Note: the PDK is modified. The flow below ran on ASAP7 with modified .lib files, in which the cells' delays, pin capacitances and power were randomly rescaled. The results are therefore not those of the original ASAP7. The other PDK files (.lef, .gds, wire RC) are unchanged.

`config.mk`:
```
export PLATFORM = asap7
export DESIGN_NAME = aer_receiver_control
export DESIGN_NICKNAME = d
export VERILOG_FILES = /design/src/rtl/aer_receiver_control.sv
export SDC_FILE = /design/constraint.sdc
export NUM_CORES = 1
export LEC_CHECK = 0
export ABC_AREA = 1
export ABC_CLOCK_PERIOD_IN_PS = 300
export BUFFER_PORTS_ARGS = -buffer_cell BUFx2_ASAP7_75t_R
export CAP_MARGIN = 20
export CORE_MARGIN = 1
export CORE_UTILIZATION = 60
export CORNER = WC
export CTS_BUF_LIST = BUFx8_ASAP7_75t_R
export CTS_CLUSTER_DIAMETER = 8
export CTS_CLUSTER_SIZE = 20
export DETAILED_ROUTE_END_ITERATION = 10
export PLACE_DENSITY = 0.83
export SYNTH_ARGS = -nofsm -noshare
export SYNTH_HDL_FRONTEND = slang
export SYNTH_SLANG_ARGS = --single-unit
export WC_NLDM_LIB_FILES = /design/modified/asap7sc7p5t_AO_RVT_SS_nldm_211120.lib /design/modified/asap7sc7p5t_INVBUF_RVT_SS_nldm_220122.lib /design/modified/asap7sc7p5t_OA_RVT_SS_nldm_211120.lib /design/modified/asap7sc7p5t_SIMPLE_RVT_SS_nldm_211120.lib /design/modified/asap7sc7p5t_SEQ_RVT_SS_nldm_220123.lib
```
`constraint.sdc`:
```
# times in ps, capacitances in fF
create_clock -name clk -period 300 [get_ports clk]
set_input_delay 15 -clock clk [delete_from_list [all_inputs] [get_ports clk]]
set_output_delay 15 -clock clk [all_outputs]
set_load 1 [all_outputs]
```
`src/rtl/aer_receiver_control.sv`:
```
`default_nettype none
// ==========================================================================
// aer_receiver_control : four-phase AER symbol receiver and frame decoder
// (Fs, C, X0, D, Fe). Optional watchdog built when AER_RX_TIMEOUT_EN is set.
// Rev 1.0
// ==========================================================================
module aer_receiver_control (
  input  logic clk,
  input  logic reset,
  input  logic Fs,
  input  logic Zero,
  input  logic One,
  input  logic X0,
  input  logic Fe,
  output logic Fs_d,
  output logic Zero_d,
  output logic One_d,
  output logic X0_d,
  output logic Fe_d,
  output logic Ch1,
  output logic Ch2,
  output logic Up,
  output logic Down,
  output logic ev_valid,
  output logic err
);

  typedef enum logic [2:0] {
    IDLE  = 3'd0,
    W_CH  = 3'd1,
    W_SEP = 3'd2,
    W_DIR = 3'd3,
    W_FE  = 3'd4
  } state_t;

  localparam int c_fs   = 0;
  localparam int c_zero = 1;
  localparam int c_one  = 2;
  localparam int c_x0   = 3;
  localparam int c_fe   = 4;

  logic [4:0] sync1_q, sync1_d, sync2_q, sync2_d;
  state_t     state_q, state_d, ret_q, ret_d;
  logic       ack_q, ack_d, multi_q, multi_d, emit_q, emit_d;
  logic [4:0] ack_line_q, ack_line_d;
  logic [1:0] chan_q, chan_d;   // {ch1, ch2}
  logic [1:0] dir_q, dir_d;     // {up, down}
  logic [3:0] fields_q, fields_d;
  logic       ev_valid_q, ev_valid_d, err_q, err_d;
  logic       w_onehot;
`ifdef AER_RX_TIMEOUT_EN
  logic [7:0] wd_q, wd_d;
  logic       w_change;
`endif

  assign w_onehot = ((sync2_q & (sync2_q - 5'd1)) == 5'd0);

  always_comb begin
    sync1_d    = {Fe, X0, One, Zero, Fs};
    sync2_d    = sync1_q;
    state_d    = state_q;
    ret_d      = ret_q;
    ack_d      = ack_q;
    multi_d    = multi_q;
    emit_d     = emit_q;
    ack_line_d = ack_line_q;
    chan_d     = chan_q;
    dir_d      = dir_q;
    fields_d   = 4'b0000;
    ev_valid_d = 1'b0;
    err_d      = 1'b0;

    if (ack_q) begin
      // Handshake completes once the acknowledged line has returned low.
      if ((sync2_q & ack_line_q) == 5'd0) begin
        ack_line_d = 5'd0;
        ack_d      = 1'b0;
        emit_d     = 1'b0;
        state_d    = ret_q;
        if (emit_q) begin
          ev_valid_d = 1'b1;
          fields_d   = {chan_q, dir_q};
          chan_d     = 2'b00;
          dir_d      = 2'b00;
        end
      end
    end else if (multi_q) begin
      if (sync2_q == 5'd0) begin
        multi_d = 1'b0;
      end
    end else if (sync2_q != 5'd0) begin
      if (!w_onehot) begin
        err_d   = 1'b1;
        multi_d = 1'b1;
      end else begin
        ack_d      = 1'b1;
        ack_line_d = sync2_q;
        emit_d     = 1'b0;
        if (sync2_q[c_fs]) begin
          ret_d = W_CH;
          if (state_q != IDLE) begin
            err_d  = 1'b1;
            chan_d = 2'b00;
            dir_d  = 2'b00;
          end
        end else if (state_q == W_CH && (sync2_q[c_zero] || sync2_q[c_one])) begin
          chan_d = sync2_q[c_one] ? 2'b10 : 2'b01;
          ret_d  = W_SEP;
        end else if (state_q == W_SEP && sync2_q[c_x0]) begin
          ret_d = W_DIR;
        end else if (state_q == W_DIR && (sync2_q[c_zero] || sync2_q[c_one])) begin
          dir_d = sync2_q[c_one] ? 2'b10 : 2'b01;
          ret_d = W_FE;
        end else if (state_q == W_FE && sync2_q[c_fe]) begin
          ret_d  = IDLE;
          emit_d = 1'b1;
        end else begin
          err_d  = 1'b1;
          ret_d  = IDLE;
          chan_d = 2'b00;
          dir_d  = 2'b00;
        end
      end
    end

`ifdef AER_RX_TIMEOUT_EN
    w_change = (state_d != state_q) || (ack_d != ack_q) || (multi_d != multi_q);
    wd_d     = 8'd0;
    if (!w_change && (state_q != IDLE || ack_q)) begin
      // Counter reaches 255 on this edge: abandon the frame.
      if (wd_q == 8'd254) begin
        err_d      = 1'b1;
        ack_line_d = 5'd0;
        ack_d      = 1'b0;
        multi_d    = 1'b0;
        emit_d     = 1'b0;
        chan_d     = 2'b00;
        dir_d      = 2'b00;
        state_d    = IDLE;
        ret_d      = IDLE;
      end else begin
        wd_d = wd_q + 8'd1;
      end
    end
`endif
  end

  always_ff @(posedge clk) begin
    if (reset) begin
      sync1_q    <= 5'd0;
      sync2_q    <= 5'd0;
      state_q    <= IDLE;
      ret_q      <= IDLE;
      ack_q      <= 1'b0;
      multi_q    <= 1'b0;
      emit_q     <= 1'b0;
      ack_line_q <= 5'd0;
      chan_q     <= 2'b00;
      dir_q      <= 2'b00;
      fields_q   <= 4'b0000;
      ev_valid_q <= 1'b0;
      err_q      <= 1'b0;
`ifdef AER_RX_TIMEOUT_EN
      wd_q       <= 8'd0;
`endif
    end else begin
      sync1_q    <= sync1_d;
      sync2_q    <= sync2_d;
      state_q    <= state_d;
      ret_q      <= ret_d;
      ack_q      <= ack_d;
      multi_q    <= multi_d;
      emit_q     <= emit_d;
      ack_line_q <= ack_line_d;
      chan_q     <= chan_d;
      dir_q      <= dir_d;
      fields_q   <= fields_d;
      ev_valid_q <= ev_valid_d;
      err_q      <= err_d;
`ifdef AER_RX_TIMEOUT_EN
      wd_q       <= wd_d;
`endif
    end
  end

  assign Fs_d     = ack_line_q[c_fs];
  assign Zero_d   = ack_line_q[c_zero];
  assign One_d    = ack_line_q[c_one];
  assign X0_d     = ack_line_q[c_x0];
  assign Fe_d     = ack_line_q[c_fe];
  assign Ch1      = fields_q[3];
  assign Ch2      = fields_q[2];
  assign Up       = fields_q[1];
  assign Down     = fields_q[0];
  assign ev_valid = ev_valid_q;
  assign err      = err_q;

endmodule
`default_nettype wire

```
`asap7_excerpts/config.mk`:
```
# From asap7/config.mk (excerpt)
# A value set with ?= is a default, which the design's own settings replace.
export DONT_USE_CELLS          = *x1p*_ASAP7* *xp*_ASAP7*
export DONT_USE_CELLS          += SDF* ICG*
export IO_PLACER_H             ?= M4
export IO_PLACER_V             ?= M5
export PLACE_DENSITY ?= 0.60
export MIN_ROUTING_LAYER       ?= M2
export MIN_CLK_ROUTING_LAYER   ?= M4
export MAX_ROUTING_LAYER       ?= M7
```
`asap7_excerpts/tech.lef`:
```
# From asap7/lef/asap7_tech_1x_201209.lef (excerpt)
LAYER M1
  TYPE ROUTING ;
  DIRECTION VERTICAL ;
  PITCH 0.036 ;
  WIDTH 0.018 ;
END M1
LAYER M2
  TYPE ROUTING ;
  DIRECTION HORIZONTAL ;
  WIDTH 0.018 ;
  PITCH 0.045 0.036 ;
END M2
LAYER M3
  TYPE ROUTING ;
  DIRECTION VERTICAL ;
  PITCH 0.036 ;
  WIDTH 0.018 ;
END M3
LAYER M4
  TYPE ROUTING ;
  DIRECTION HORIZONTAL ;
  PITCH 0.048 ;
  WIDTH 0.024 ;
END M4
LAYER M5
  TYPE ROUTING ;
  DIRECTION VERTICAL ;
  PITCH 0.048 ;
  WIDTH 0.024 ;
END M5
LAYER M6
  TYPE ROUTING ;
  DIRECTION HORIZONTAL ;
  PITCH 0.064 ;
  WIDTH 0.032 ;
END M6
LAYER M7
  TYPE ROUTING ;
  DIRECTION VERTICAL ;
  PITCH 0.064 ;
  WIDTH 0.032 ;
  TYPE ROUTING ;
  DIRECTION VERTICAL ;
END M7
# From asap7/lef/asap7sc7p5t_28_R_1x_220121a.lef (excerpt)
SITE asap7sc7p5t
  CLASS CORE ;
  SIZE 0.054 BY 0.270 ;
END asap7sc7p5t
```
`asap7_excerpts/setRC.tcl`:
```
# From asap7/setRC.tcl (excerpt)
# Resistance in kohm and capacitance in fF, per um of wire. Final timing uses extracted values instead.
set_layer_rc -layer M2 -resistance 4.62311E-02 -capacitance 1.84542E-01
set_layer_rc -layer M3 -resistance 3.63251E-02 -capacitance 1.53955E-01
set_layer_rc -layer M4 -resistance 2.03083E-02 -capacitance 1.89434E-01
set_layer_rc -layer M5 -resistance 1.93005E-02 -capacitance 1.71593E-01
set_layer_rc -layer M6 -resistance 1.18619E-02 -capacitance 1.76146E-01
set_layer_rc -layer M7 -resistance 1.25311E-02 -capacitance 1.47030E-01
set_wire_rc -signal -resistance 3.23151E-02 -capacitance 1.73323E-01
set_wire_rc -clock -resistance 5.13971E-02 -capacitance 1.44549E-01
```
`asap7_excerpts/modified/cells.lib`:
```
/* modified .lib (not the original values) */
/* An excerpt, not the whole library; the values are the modified ones that the flow read. It holds,
   for a selection of cell families, the type with the most total area after synthesis of the first
   run. Some cells of the worst setup path after layout of the first run are included. Delay tables
   are given for some arcs of that path, cut to the rows and columns near its slews and loads. The
   other tables are samples, cut to their first index points. Units and nominal conditions, the same
   in each file, are given once. Everything else is left out. */
/* /design/modified/asap7sc7p5t_AO_RVT_SS_nldm_211120.lib (modified) */
library (asap7sc7p5t_AO_RVT_SS_nldm_211120) {
  delay_model : table_lookup;
  capacitive_load_unit (1,ff);
  leakage_power_unit : "1pW";
  time_unit : "1ps";
  voltage_unit : "1V";
  input_threshold_pct_fall : 50;
  input_threshold_pct_rise : 50;
  nom_voltage : 0.63;
  output_threshold_pct_fall : 50;
  output_threshold_pct_rise : 50;
  slew_lower_threshold_pct_fall : 10;
  slew_lower_threshold_pct_rise : 10;
  slew_upper_threshold_pct_fall : 90;
  slew_upper_threshold_pct_rise : 90;
  lu_table_template (delay_template_7x7_x1) {
    variable_1 : input_net_transition;
    variable_2 : total_output_net_capacitance;
  }
  power_lut_template (power_template_7x7_x1) {
    variable_1 : input_transition_time;
    variable_2 : total_output_net_capacitance;
  }
  cell (AOI21x1_ASAP7_75t_R) {
    area : 0.11664;
    leakage_power () {
      value : 1718.33;
    }
    pin (Y) {
      direction : output;
      function : "(!A1 * !B) + (!A2 * !B)";
      timing () {
        related_pin : "A1";
        timing_sense : negative_unate;
        timing_type : combinational;
        cell_rise (delay_template_7x7_x1) {
          index_1 ("5, 10, 20");
          index_2 ("0.72, 1.44");
          values ( \
            "8.26654, 10.9644", \
            "8.95441, 11.6913", \
            "10.3058, 13.0572" \
          );
        }
      }
      internal_power () {
        related_pin : "B";
        when : "(!A1 * !A2)";
        rise_power (power_template_7x7_x1) {
          index_1 ("5, 10");
          index_2 ("0.36, 0.72, 1.44");
          values ( \
            "0.214698, 0.217327, 0.219884", \
            "0.210998, 0.212392, 0.216011" \
          );
        }
      }
    }
    pin (A1) {
      direction : input;
      capacitance : 1.1221;
    }
    pin (A2) {
      direction : input;
      capacitance : 0.965034;
    }
    pin (B) {
      direction : input;
      capacitance : 1.16232;
    }
  }
}
/* /design/modified/asap7sc7p5t_INVBUF_RVT_SS_nldm_220122.lib (modified) */
library (asap7sc7p5t_INVBUF_RVT_SS_nldm_211120) {
  lu_table_template (delay_template_7x7_x1) {
    variable_1 : input_net_transition;
    variable_2 : total_output_net_capacitance;
  }
  cell (BUFx2_ASAP7_75t_R) {
    area : 0.0729;
    leakage_power () {
      value : 1282.41;
    }
    pin (Y) {
      direction : output;
      function : "A";
      timing () {
        related_pin : "A";
        timing_sense : positive_unate;
        timing_type : combinational;
        cell_fall (delay_template_7x7_x1) {
          index_1 ("10, 20, 40");
          index_2 ("1.44, 2.88, 5.76");
          values ( \
            "20.5395, 23.7821, 29.3196", \
            "23.0709, 26.3249, 31.855", \
            "27.9924, 31.2518, 36.76" \
          );
        }
      }
    }
    pin (A) {
      direction : input;
      capacitance : 0.531825;
    }
  }
  cell (INVx1_ASAP7_75t_R) {
    area : 0.04374;
    leakage_power () {
      value : 586.941;
    }
    pin (Y) {
      direction : output;
      function : "!A";
      timing () {
        related_pin : "A";
        timing_sense : negative_unate;
        timing_type : combinational;
        cell_fall (delay_template_7x7_x1) {
          index_1 ("20, 40");
          index_2 ("0.72, 1.44");
          values ( \
            "7.59314, 9.84002", \
            "10.2389, 13.4141" \
          );
        }
      }
    }
    pin (A) {
      direction : input;
      capacitance : 0.64243;
    }
  }
}
/* /design/modified/asap7sc7p5t_OA_RVT_SS_nldm_211120.lib (modified) */
library (asap7sc7p5t_OA_RVT_SS_nldm_211120) {
  lu_table_template (delay_template_7x7_x1) {
    variable_1 : input_net_transition;
    variable_2 : total_output_net_capacitance;
  }
  cell (OAI21x1_ASAP7_75t_R) {
    area : 0.11664;
    leakage_power () {
      value : 2042.85;
    }
    pin (Y) {
      direction : output;
      function : "(!A1 * !A2) + (!B)";
      timing () {
        related_pin : "A1";
        timing_sense : negative_unate;
        timing_type : combinational;
        cell_rise (delay_template_7x7_x1) {
          index_1 ("5, 10, 20");
          index_2 ("0.72, 1.44");
          values ( \
            "13.2986, 17.4137", \
            "14.5402, 18.6357", \
            "17.2026, 21.3084" \
          );
        }
      }
    }
    pin (A1) {
      direction : input;
      capacitance : 1.08993;
    }
    pin (A2) {
      direction : input;
      capacitance : 0.926829;
    }
    pin (B) {
      direction : input;
      capacitance : 1.23761;
    }
  }
}
/* /design/modified/asap7sc7p5t_SIMPLE_RVT_SS_nldm_211120.lib (modified) */
library (asap7sc7p5t_SIMPLE_RVT_SS_nldm_211120) {
  lu_table_template (delay_template_7x7_x1) {
    variable_1 : input_net_transition;
    variable_2 : total_output_net_capacitance;
  }
  power_lut_template (power_template_7x7_x1) {
    variable_1 : input_transition_time;
    variable_2 : total_output_net_capacitance;
  }
  cell (AND2x2_ASAP7_75t_R) {
    area : 0.08748;
    leakage_power () {
      value : 1942.28;
    }
    pin (Y) {
      direction : output;
      function : "(A * B)";
      timing () {
        related_pin : "B";
        timing_sense : positive_unate;
        timing_type : combinational;
        cell_fall (delay_template_7x7_x1) {
          index_1 ("10, 20, 40");
          index_2 ("1.44, 2.88, 5.76");
          values ( \
            "22.2987, 25.7791, 31.6696", \
            "24.9444, 28.423, 34.3269", \
            "30.2733, 33.6881, 39.5251" \
          );
        }
      }
    }
    pin (A) {
      direction : input;
      capacitance : 0.59517;
    }
    pin (B) {
      direction : input;
      capacitance : 0.652216;
    }
  }
  cell (NAND2x1_ASAP7_75t_R) {
    area : 0.08748;
    leakage_power () {
      value : 999.502;
    }
    pin (Y) {
      direction : output;
      function : "(!A) + (!B)";
      timing () {
        related_pin : "B";
        timing_sense : negative_unate;
        timing_type : combinational;
        cell_fall (delay_template_7x7_x1) {
          index_1 ("40, 80, 160");
          index_2 ("0.72, 1.44, 2.88");
          values ( \
            "12.688, 16.3155, 22.0261", \
            "16.2415, 21.2176, 29.1141", \
            "20.4285, 27.3829, 38.2278" \
          );
        }
      }
      internal_power () {
        related_pin : "B";
        rise_power (power_template_7x7_x1) {
          index_1 ("5, 10, 20");
          index_2 ("0.72, 1.44");
          values ( \
            "0.218316, 0.225145", \
            "0.20935, 0.2179", \
            "0.202387, 0.206999" \
          );
        }
      }
    }
    pin (A) {
      direction : input;
      capacitance : 1.22087;
    }
    pin (B) {
      direction : input;
      capacitance : 1.22027;
    }
  }
  cell (NOR2x1_ASAP7_75t_R) {
    area : 0.08748;
    leakage_power () {
      value : 1136.13;
    }
    pin (Y) {
      direction : output;
      function : "(!A * !B)";
      timing () {
        related_pin : "A";
        timing_sense : negative_unate;
        timing_type : combinational;
        cell_rise (delay_template_7x7_x1) {
          index_1 ("5, 10, 20");
          index_2 ("0.72, 1.44, 2.88");
          values ( \
            "9.90074, 13.2023, 19.7334", \
            "11.0595, 14.3856, 20.9435", \
            "13.0656, 16.4165, 23.0143" \
          );
        }
      }
    }
    pin (A) {
      direction : input;
      capacitance : 1.33509;
    }
    pin (B) {
      direction : input;
      capacitance : 1.35703;
    }
  }
  cell (OR3x1_ASAP7_75t_R) {
    area : 0.08748;
    leakage_power () {
      value : 697.009;
    }
    pin (Y) {
      direction : output;
      function : "(A) + (B) + (C)";
      timing () {
        related_pin : "A";
        timing_sense : positive_unate;
        timing_type : combinational;
        cell_rise (delay_template_7x7_x1) {
          index_1 ("5, 10, 20");
          index_2 ("0.72, 1.44, 2.88");
          values ( \
            "13.6681, 17.1307, 23.7658", \
            "14.9072, 18.3868, 25.0531", \
            "17.3782, 20.8394, 27.43" \
          );
        }
      }
    }
    pin (A) {
      direction : input;
      capacitance : 0.52172;
    }
    pin (B) {
      direction : input;
      capacitance : 0.485358;
    }
    pin (C) {
      direction : input;
      capacitance : 0.485853;
    }
  }
}
/* /design/modified/asap7sc7p5t_SEQ_RVT_SS_nldm_220123.lib (modified) */
library (asap7sc7p5t_SEQ_RVT_SS_nldm_220123) {
  lu_table_template (delay_template_7x7) {
    variable_1 : input_net_transition;
    variable_2 : total_output_net_capacitance;
  }
  power_lut_template (passive_power_template_7x1) {
    variable_1 : input_transition_time;
  }
  cell (DFFHQNx1_ASAP7_75t_R) {
    area : 0.2916;
    leakage_power () {
      value : 1637.08;
    }
    pin (QN) {
      direction : output;
      function : "IQN";
      timing () {
        related_pin : "CLK";
        timing_sense : non_unate;
        timing_type : rising_edge;
        cell_fall (delay_template_7x7) {
          index_1 ("10, 20");
          index_2 ("2.88, 5.76, 11.52");
          values ( \
            "61.7412, 74.5013, 95.4013", \
            "64.1595, 76.9247, 97.7878" \
          );
        }
      }
    }
    pin (CLK) {
      direction : input;
      capacitance : 0.544898;
      internal_power () {
        when : "(!D * !QN)";
        fall_power (passive_power_template_7x1) {
          index_1 ("5, 10, 20");
          values ( \
            "0.600232, 0.597435, 0.591986" \
          );
        }
      }
    }
    pin (D) {
      direction : input;
      capacitance : 0.640166;
    }
    ff (IQN,IQNN) {
      clocked_on : "CLK";
      next_state : "!D";
    }
  }
}
```
(results with the modified .lib)
Use of the excerpt's cells after synthesis of the first run

Cells by type:

| cell type                     | count | area of all instances (sq um) |
|---|---|---|
| DFFHQNx1                      | 34    | 9.914 |
| AOI21x1                       | 25    | 2.916 |
| NAND2x1                       | 19    | 1.662 |
| INVx1                         | 36    | 1.575 |
| NOR2x1                        | 14    | 1.225 |
| AND2x2                        | 13    | 1.137 |
| BUFx2                         | 8     | 0.583 |
| OR3x1                         | 3     | 0.262 |
| OAI21x1                       | 2     | 0.233 |
| types not in the excerpt (18) | 46    | 6.094 |
| all cells                     | 200   | 25.602 |

Cell delays on the worst setup path of the routed design of the first run

With extracted wires. A load is pins plus wire; the timer also models wire resistance, so a delay can differ from the table's value at that load.

Kind: reg-to-reg
Launch clock arrival: 46.9 ps

Arcs:

| cell type | timing arc | transitions | wire delay to the input (ps) | slew at the input (ps) | fanout | load capacitance (fF) | cell delay (ps) | output arrival (ps) |
|---|---|---|---|---|---|---|---|---|
| DFFHQNx1  | CLK->QN    | rise->fall  | 0.0                          | 17.4                   | 5      | 7.47                  | 82.3            | 129.2 |
| NAND2x2   | A->Y       | fall->rise  | 0.4                          | 67.8                   | 3      | 1.96                  | 25.8            | 155.4 |
| INVx1     | A->Y       | rise->fall  | 0.1                          | 27.1                   | 1      | 1.21                  | 10.3            | 165.8 |
| AOI21x1   | A1->Y      | fall->rise  | 0.1                          | 10.9                   | 1      | 1.41                  | 11.6            | 177.5 |
| AOI21x1   | B->Y       | rise->fall  | 0.2                          | 21.0                   | 2      | 1.68                  | 10.5            | 188.2 |
| BUFx2     | A->Y       | fall->fall  | 0.2                          | 13.6                   | 4      | 4.51                  | 27.6            | 216.0 |
| AND2x2    | B->Y       | fall->fall  | 0.1                          | 21.7                   | 1      | 1.00                  | 24.3            | 240.4 |
| AOI21x1   | A2->Y      | fall->rise  | 0.1                          | 9.9                    | 7      | 8.96                  | 38.4            | 278.9 |
| NAND2x1   | B->Y       | rise->fall  | 1.6                          | 80.2                   | 1      | 1.06                  | 18.6            | 299.0 |
| AOI21x1   | A2->Y      | fall->rise  | 0.1                          | 21.2                   | 1      | 0.97                  | 11.8            | 310.9 |

Data arrival time: 311.0 ps
Required time: 331.8 ps
Slack: 20.9 ps

(results with the modified .lib)
==> results.ini, run 1 <==
[timing]
fmaxAchievable_ghz=3.582
hold_viol=0
period_share_pct=93.05
drv_slew=0
rsz0062_at_grt=no
min_period_ps=279.1
tightest_slew_ps=139.2
setup_ws_ps=20.86
setup_viol=0
tns_ps=0
skew_ps=2.248
maxSlewHeadroom_pct=56.50

[die]
rows=23
core-area_um2=40.24
die_y_um=8.532
ios=18
initial_utilization_pct=63.62
die-width_um=8.532
die-area_um2=72.80

[global_routing]
grt_pass1_wl_um=656
grt_pass1_vias=1546
grt_start_max_net_pins=23
grt.overflow.total=0
track_usage_pct=7.521

[setup_path]
critPathRequiredTime_ps=332
cp-end-kind=flop
worstPathArrival_ps=311
cpPeakStageDelay_ps=82
crit_top_cell=AOI21x1
worstPathMaxFanout=7
cp-start-kind=flop
path_class=flop to flop
cp_slowest_cell=DFFHQNx1
path_cells=NAND2x2 -> INVx1 -> AOI21x1 -> AOI21x1 -> BUFx2 -> AND2x2 -> AOI21x1 -> NAND2x1 -> AOI21x1

[yosys]
synth_fp_nets=207
synth_cell_types=27
synth_top_area_share_pct=38.72
ys_ff_latch=34
synth_area_um2=25.60
synth-seq-area-share_pct=38.72
syn_inst=200
syn_avg_cell_area_um2=0.1280
yosysWarnings=1
synth_area_leaders=DFFHQNx1, AOI21x1, AOI211x1
yosys.area.top_type=DFFHQNx1

[min_path]
hp-class=primary input to flop

[routing]
ant_nets=0
via_per_inst=5.847
vias=1608
wl_per_cell_um=1.396
routed_wl_um=384
first_pass_iters=2
drc=0
drtIter0Drc=14

[clock_tree]
clkLatencyLatePin_ps=47
clk_pin_slew_ps=17
cts_setup_buffers=0
root_buffer=BUFx8
numCtsBuffers=5
clock-sinks=34
ctsHoldBuffers=5
post_cts_resized=0
h-tree-depth=2
cts_buffer_depth=2
cts_tree=done

[layout]
multiInputGateArea_um2=12.74
design_area_um2=29.31
final_nets=235
num-fill-cells=193
register_area_um2=9.914
n_antenna_cell=0
final_layout_size_suffix_gt1_share_pct=27.51
area_growth_syn_to_layout_pct=14.47

[power]
power_uw=349.9
power.leakage_uw=0.2584
cellPowerDensity_mw_per_mm2=11940
ir_drop_mv=5.418

[placed_design]
gp_congestion=0.4807
portBuffers=17
place_area_um2=27.79
hpwl_um=317.2
pre_cts_slack_ps=21.39

[run_status]
run_status=complete, no violations

[run]
maxCapViolations=0

## layout make-up
type | count | share of cell area, %
Clock buffer | 5 | 2.985
Inverter | 39 | 6.169
Timing Repair Buffer | 32 | 8.010
Sequential cell | 34 | 33.83
Clock inverter | 3 | 0.9453
Tap cell | 46 | 4.577
Multi-Input combinational cell | 116 | 43.48
## final timing paths
path                               from                    endpoint  slack (ps)  depth (start not counted)
setup / recovery  sync2_q[0]$_SDFF_PP0_  ack_line_q[3]$_SDFFE_PP0P_          21                          9
hold / removal                       Fs       sync1_q[0]$_SDFF_PP0_          10                          3
setup reg to reg  sync2_q[0]$_SDFF_PP0_  ack_line_q[3]$_SDFFE_PP0P_          21                          9
hold reg to reg   ret_q[1]$_SDFFE_PP0P_       ret_q[1]$_SDFFE_PP0P_          49                          1
## per-stage QoR
stage	hold WS [ps]	utilization [%]	cells
after floorplan	23.99	-	200
after global placement	41.83	69.06	262
after detailed placement	42.13	69.06	262
after CTS	8.489	72.83	275
after global routing	7.882	72.83	275
final	9.547	72.83	275
## per-layer routing
metal	share of wire, %	vias up	wire [um]	GRT usage, %
M7	0	-	0	0
M6	0	0	0	0
M5	3.9	0	15	3.534
M4	7.8	16	30	2.719
M3	55	58	210	16.61
M2	34	842	129	13.67
M1	-	692	-	-
## power breakdown
group,internal (uW),switching [uW],total [uW]
clock network,72.6,46.6,119
logic,28.1,38.4,66.7
registers,157,7.39,164
total,257,92.3,350
## flip-flops by register name (all words and copies together) (netlist names)
signal / count
ack_line_q: 5
ack_q: 1
chan_q: 2
dir_q: 2
emit_q: 1
err: 1
ev_valid: 1
fields_q: 4
multi_q: 1
ret_q: 3
state_q: 3
sync1_q: 5
sync2_q: 5
## Yosys cell counts, drive strengths merged
cell type,instances
INV,39
DFFHQN,34
AOI21,25
NAND2,21
NOR2,15
AND2,13
BUF,11
AOI211,10
AO21,8
AND3,5
AOI22,5
NAND3,3
OR3,3
OA21,2
OAI21,2
AND4,1
AO31,1
OR4,1
OR5,1
## cells by family after synthesis
group | after synthesis | synth area share (%)
compound gates | 53 | 26.48
buf+inv | 50 | 11.50
flops | 34 | 38.72
simple gates | 63 | 23.29
## critical path: cells and delay by family, from the launching register on
kind | cells | cell delay (ps)
AO/OA/AOI/OAI | 4 | 72
buffers and inverters | 2 | 38
flip-flops | 1 | 82
AND/OR/NAND/NOR | 3 | 69
## layout by cell type, fill, tap and decap left out
cell / netlist / layout
AO31x2: 1 / 1
AOI211x1: 10 / 10
AOI22x1: 5 / 5
NOR2x1: 14 / 14
DFFHQNx1: 34 / 34
INVx1: 36 / 36
INVx4: 0 / 2
AO21x1: 7 / 7
BUFx8: 0 / 5
INVx3: 1 / 1
NAND3x1: 3 / 3
AND4x1: 1 / 1
INVx5: 1 / 2
OAI21x1: 2 / 2
AOI21x1: 25 / 25
OR5x1: 1 / 1
BUFx3: 0 / 1
OA21x2: 2 / 2
OR4x1: 1 / 1
AND2x2: 13 / 13
NAND2x2: 2 / 2
AND3x1: 5 / 5
AO21x2: 1 / 1
NAND2x1: 19 / 19
OR3x1: 3 / 3
NOR2x2: 1 / 1
INVx2: 1 / 1
BUFx2: 8 / 31
Power figures use the tool's default switching activity.
==> run 2, diff against run 1 <==
Settings changed: ABC_AREA 1 to 0.
(results with the modified .lib)
==> results.ini, run 2 <==
[timing]
holdWs_ps=8.917
tightest_slew_ps=101.3
setup_viol=2
drv_slew=0
min_period_ps=301.2
maxSlewHeadroom_pct=68.35
skew_ps=2.470
setup_ws_ps=-1.221
tns_ps=-1.621
rsz0062_at_grt=yes
period_share_pct=100.4
fmaxAchievable_ghz=3.320
hold_viol=0

[run_status]
violations=setup timing
run_status=finished with violations

[yosys]
ys.flop_type=DFFHQNx1
yosysWarnings=1
yosys.area.top_type=DFFHQNx1
ys_ff_latch=34
synth_area_leaders=DFFHQNx1, OR3x1, NOR2x1
syn_avg_cell_area_um2=0.1293
synth_cell_types=29
syn_inst=178
synth_area_um2=23.01
post-synth-top-count-cell=DFFHQNx1
async_reset_ff_share_pct=0
synth_top_area_share_pct=43.09
synth-seq-area-share_pct=43.09
synthTopCellsByCount=DFFHQNx1, INVx1, OR3x1
synth_fp_nets=185

[die]
rows=22
die-width_um=8.192
die_y_um=8.192
ios=18
initial_utilization_pct=62.92
core-area_um2=36.57
die-area_um2=67.11

[layout]
register_area_um2=9.914
final_common_cell=BUFx2
n_antenna_cell=0
top_regs=ack_line_q x5, sync1_q x5, sync2_q x5
area_growth_syn_to_layout_pct=19.08
final_nets=222
fin_cells=259
multiInputGateArea_um2=10.95
design_area_um2=27.40
final_cell_mix=BUFx2, DFFHQNx1, INVx1
num-fill-cells=184
final_layout_size_suffix_gt1_share_pct=35.81

[global_routing]
grt_pass1_vias=1550
grt.overflow.total=0
track_usage_pct=7.858
grt_pass1_wl_um=671
grt_start_max_net_pins=18

[routing]
wl_per_cell_um=1.525
routed_wl_um=395
drtIter0Drc=54
ant_nets=0
first_pass_iters=2
vias=1623
drc=0
via_per_inst=6.266

[power]
power.leakage_uw=0.2521
cellPowerDensity_mw_per_mm2=11470
ir_drop_mv=4.454

[setup_path]
worstPathArrival_ps=334
cp-end-kind=flop
crit_top_cell=OA211x2
critPathRequiredTime_ps=332
cp_slowest_cell=DFFHQNx1
path_cells=XOR2x1 -> OA211x2 -> OA211x2 -> OA211x2 -> OR3x1 -> OAI21x1
worstPathMaxFanout=6
path_class=flop to flop
cp_top_family=compound AO/OA/AOI/OAI gates
cp-start-kind=flop
r2r_slack_ps=-1
crit_buf_inv=0
cpPeakStageDelay_ps=72

[clock_tree]
clock-sinks=34
clk_pin_slew_ps=17
cts_buffer_depth=2
root_buffer=BUFx8
clkLatencyLatePin_ps=47
h-tree-depth=2
cts_tree=done
numCtsBuffers=5

[placed_design]
pre_cts_slack_ps=-2.395
portBuffers=17
gp_congestion=0.4893
hpwl_um=293.6
dp_cells=245
place_area_um2=25.76

[min_path]
hp-class=primary input to flop

[run]
maxCapViolations=0

[run 2: cell types whose count changed in the layout (fill, tap and decap cells not counted), sizes merged, moves of 6 or more]
cell	delta
NAND2	-16
AOI21	-15
AOI211	-9
INV	-13
OR4	+6
BUF	+9
OA211	+7
OR3	+18
[run 2: worst paths after layout]
check	start	to	cells past startpoint
setup / recovery	sync2_q[2]$_SDFF_PP0_	dir_q[0]$_SDFFE_PP0P_	6
hold / removal	X0	sync1_q[3]$_SDFF_PP0_	3
setup reg to reg	sync2_q[2]$_SDFF_PP0_	dir_q[0]$_SDFFE_PP0P_	6
hold reg to reg	sync1_q[3]$_SDFF_PP0_	sync2_q[3]$_SDFF_PP0_	1
[run 2: cells by family (layout without fill, tap and decap cells)]
logic type | Yosys count | after routing | share of synthesized area [%]
simple gates | 71 | 71 | 28.33
compound gates | 33 | 33 | 17.68
flops | 34 | 34 | 43.09
buf+inv | 38 | 75 | 9.569
xor+xnor | 1 | 1 | 0.7605
fa+ha+maj | 1 | 1 | 0.5703
[run 2: repair_timing]
action,CTS,global route
gates cloned,0,0
endpoints found under the hold margin,5,0
setup buffers,0,2
resized for setup,1,3
hold buffers,5,0
setup endpoints to repair,2,11
pin swaps,0,1
[run 2: metrics by stage]
step | total power, uW | utilization (%)
2_1_floorplan | 195.5 | -
3_3_place_gp | 203.5 | 70.45
3_5_place_dp | 204.1 | 70.45
4_1_cts | 313.9 | 74.28
5_1_grt | 320.0 | 74.92
6_report | 314.1 | 74.92
[run 2: area by class of cell]
class / count / share of cell area (%)
clock inverters: 2 / 0.5322
flip-flops and latches: 34 / 36.19
repair buffers: 41 / 11.12
well taps: 44 / 4.683
inverters: 27 / 4.311
clock buffers: 5 / 3.193
multi-input cells: 106 / 39.97
[run 2: layer usage]
| layer | wire length (um) | vias to the layer above | share of wire (%) | global-route usage (%) |
|---|---|---|---|---|
| M1 | - | 668 | - | - |
| M6 | 0 | 0 | 0 | 0 |
| M2 | 137 | 844 | 35 | 15.60 |
| M5 | 7 | 0 | 1.8 | 2.062 |
| M3 | 212 | 100 | 54 | 17.45 |
| M7 | 0 | - | 0 | 0 |
| M4 | 37 | 11 | 9.4 | 2.948 |
[run 2: worst register-to-register path, stage delays in order (launching register included)]
cell and delay, ps:
DFFHQNx1 72, XOR2x1 32, OA211x2 42, OA211x2 45, OA211x2 48, OR3x1 37
OAI21x1 11
[run 2: where the power goes]
part	switching [uW]	internal [uW]
Sequential	5.08	149
Combinational	22.9	26.0
Clock	40.8	69.9
Total	68.8	245
==> run 3, diff against run 2 <==
Settings changed: CORE_ASPECT_RATIO set to 1.1, RECOVER_POWER set to 100.
(results with the modified .lib)
==> results.ini, run 3 (synthesis gave the netlist of run 2 again) <==
[min_path]
holdPathStages=3
hp-class=primary input to flop
hp-start=X0
hold_end=sync1_q[3]$_SDFF_PP0_

[layout]
design_area_um2=27.83
final_common_cell=BUFx2
final_cell_mix=BUFx2, DFFHQNx1, INVx1
final_layout_size_suffix_gt1_share_pct=37.61
top_regs=ack_line_q x5, sync1_q x5, sync2_q x5
fin_util_pct=76.85
final_nets=224
n_antenna_cell=0
area_growth_syn_to_layout_pct=20.98

[setup_path]
critPathRequiredTime_ps=333
r2r_start=sync2_q[3]$_SDFF_PP0_
cp_slowest_cell=DFFHQNx1
path_cells=XOR2x1 -> OA211x2 -> OA211x2 -> OA211x2 -> OR3x1 -> OAI21x1
path_class=flop to flop
cp-start-kind=flop
worstSetupStartpoint=sync2_q[3]$_SDFF_PP0_
cpPeakStageDelay_ps=72
worstPathMaxFanout=6
r2r_cells=6
r2r_slack_ps=-3
cp-end-kind=flop
crit_top_cell=OA211x2
rr_endpoint=chan_q[0]$_SDFFE_PP0P_
worstPathArrival_ps=336

[placed_design]
hpwl_um=296.6
place_area_um2=25.92
gp_congestion=0.4946
portBuffers=17

[routing]
drc=0
first_pass_iters=4
m4WireLength_um=46
routed_wl_um=409
vias=1642
ant_nets=0
routed.top_layer=M5
wl_m2_um=127
via_per_inst=6.220
drtIter0Drc=38
wl_per_cell_um=1.549
wl_m3_um=219

[die]
core-area_um2=36.22
die-area_um2=67.14
initial_utilization_pct=63.53
die_y_um=8.494
ios=18
rows=23
die-width_um=7.904

[clock_tree]
clkLatencyLatePin_ps=47
clock-sinks=34
h-tree-depth=2
root_buffer=BUFx8
cts_buffer_depth=2
numCtsBuffers=5
clk_pin_slew_ps=18
cts_tree=done

[global_routing]
grt.overflow.total=0
grt_pass1_vias=1560
grt_start_max_net_pins=18
grt_pass1_wl_um=663
track_usage_pct=8.055

[timing]
hold_viol=0
fmaxAchievable_ghz=3.304
min_period_ps=302.6
tns_ps=-5.114
period_share_pct=100.9
setup_ws_ps=-2.636
drv_slew=0
rsz0062_at_grt=yes
skew_ps=2.672
maxSlewHeadroom_pct=69.32
setup_viol=3
tightest_slew_ps=98.19

[power]
power.leakage_uw=0.2580
ir_drop_mv=9.987
cellPowerDensity_mw_per_mm2=11640

[run_status]
violations=setup timing
run_status=finished with violations

[run]
maxCapViolations=0

[run 3: per-layer routing]
metal	up-vias	track usage [%]
M7	-	0
M6	0	0
M5	0	3.166
M4	21	4.044
M3	110	17.81
M2	837	14.09
M1	674	-
[run 3: worst max path at each step]
stage | endpoint | cells after the start | slack [ps]
after CTS | chan_q[0]$_SDFFE_PP0P_ | 6 | -0.5
after detailed placement | chan_q[0]$_SDFFE_PP0P_ | 6 | -4
after global routing | chan_q[0]$_SDFFE_PP0P_ | 6 | -6
after floorplan | chan_q[0]$_SDFFE_PP0P_ | 7 | 4
after global placement | chan_q[0]$_SDFFE_PP0P_ | 6 | 0.5
final | chan_q[0]$_SDFFE_PP0P_ | 6 | -3
[run 3: where the power goes]
part           leakage (uW)  switching (uW)  internal, uW
Combinational         0.196            23.6          27.2
Sequential           0.0469            4.89           149
Clock                0.0150            46.2          72.8
Total                 0.258            74.7           249
[run 3: final cells by class]
class / instances / area (um2)
Tap cell: 46 / 1.341
Fill cell: 169 / 8.384
Clock inverter: 3 / 0.2770
Sequential cell: 34 / 9.929
Timing Repair Buffer: 43 / 3.266
Clock buffer: 5 / 0.8748
Inverter: 27 / 1.196
Multi-Input combinational cell: 106 / 10.95
[run 3: timing repair]
item / 4_1_cts / 5_1_grt
endpoints found under the hold margin: 5 / 0
pin swaps: 5 / 3
resized for setup: 1 / 3
hold buffers: 5 / 0
setup endpoints to repair: 3 / 10
setup buffers: 1 / 3
[run 3: through the flow]
| step | cells | setup slack (ps) | power (uW) | hold slack [ps] |
|---|---|---|---|---|
| 2_1_floorplan | 178 | 3.877 | 195.5 | 23.02 |
| 3_3_place_gp | 247 | 0.5328 | 204.7 | 40.82 |
| 3_5_place_dp | 247 | -3.844 | 205.3 | 40.89 |
| 4_1_cts | 261 | -0.4725 | 323.0 | 8.024 |
| 5_1_grt | 264 | -5.883 | 329.5 | 6.925 |
| 6_report | 264 | -2.636 | 324.0 | 7.691 |
[run 3: worst max-delay path: cells and delay by family (launching register included)]
family,cells,cell delay (ps)
flip-flops,1,72
XOR/XNOR,1,32
AND/OR/NAND/NOR,1,35
AO/OA/AOI/OAI,4,149
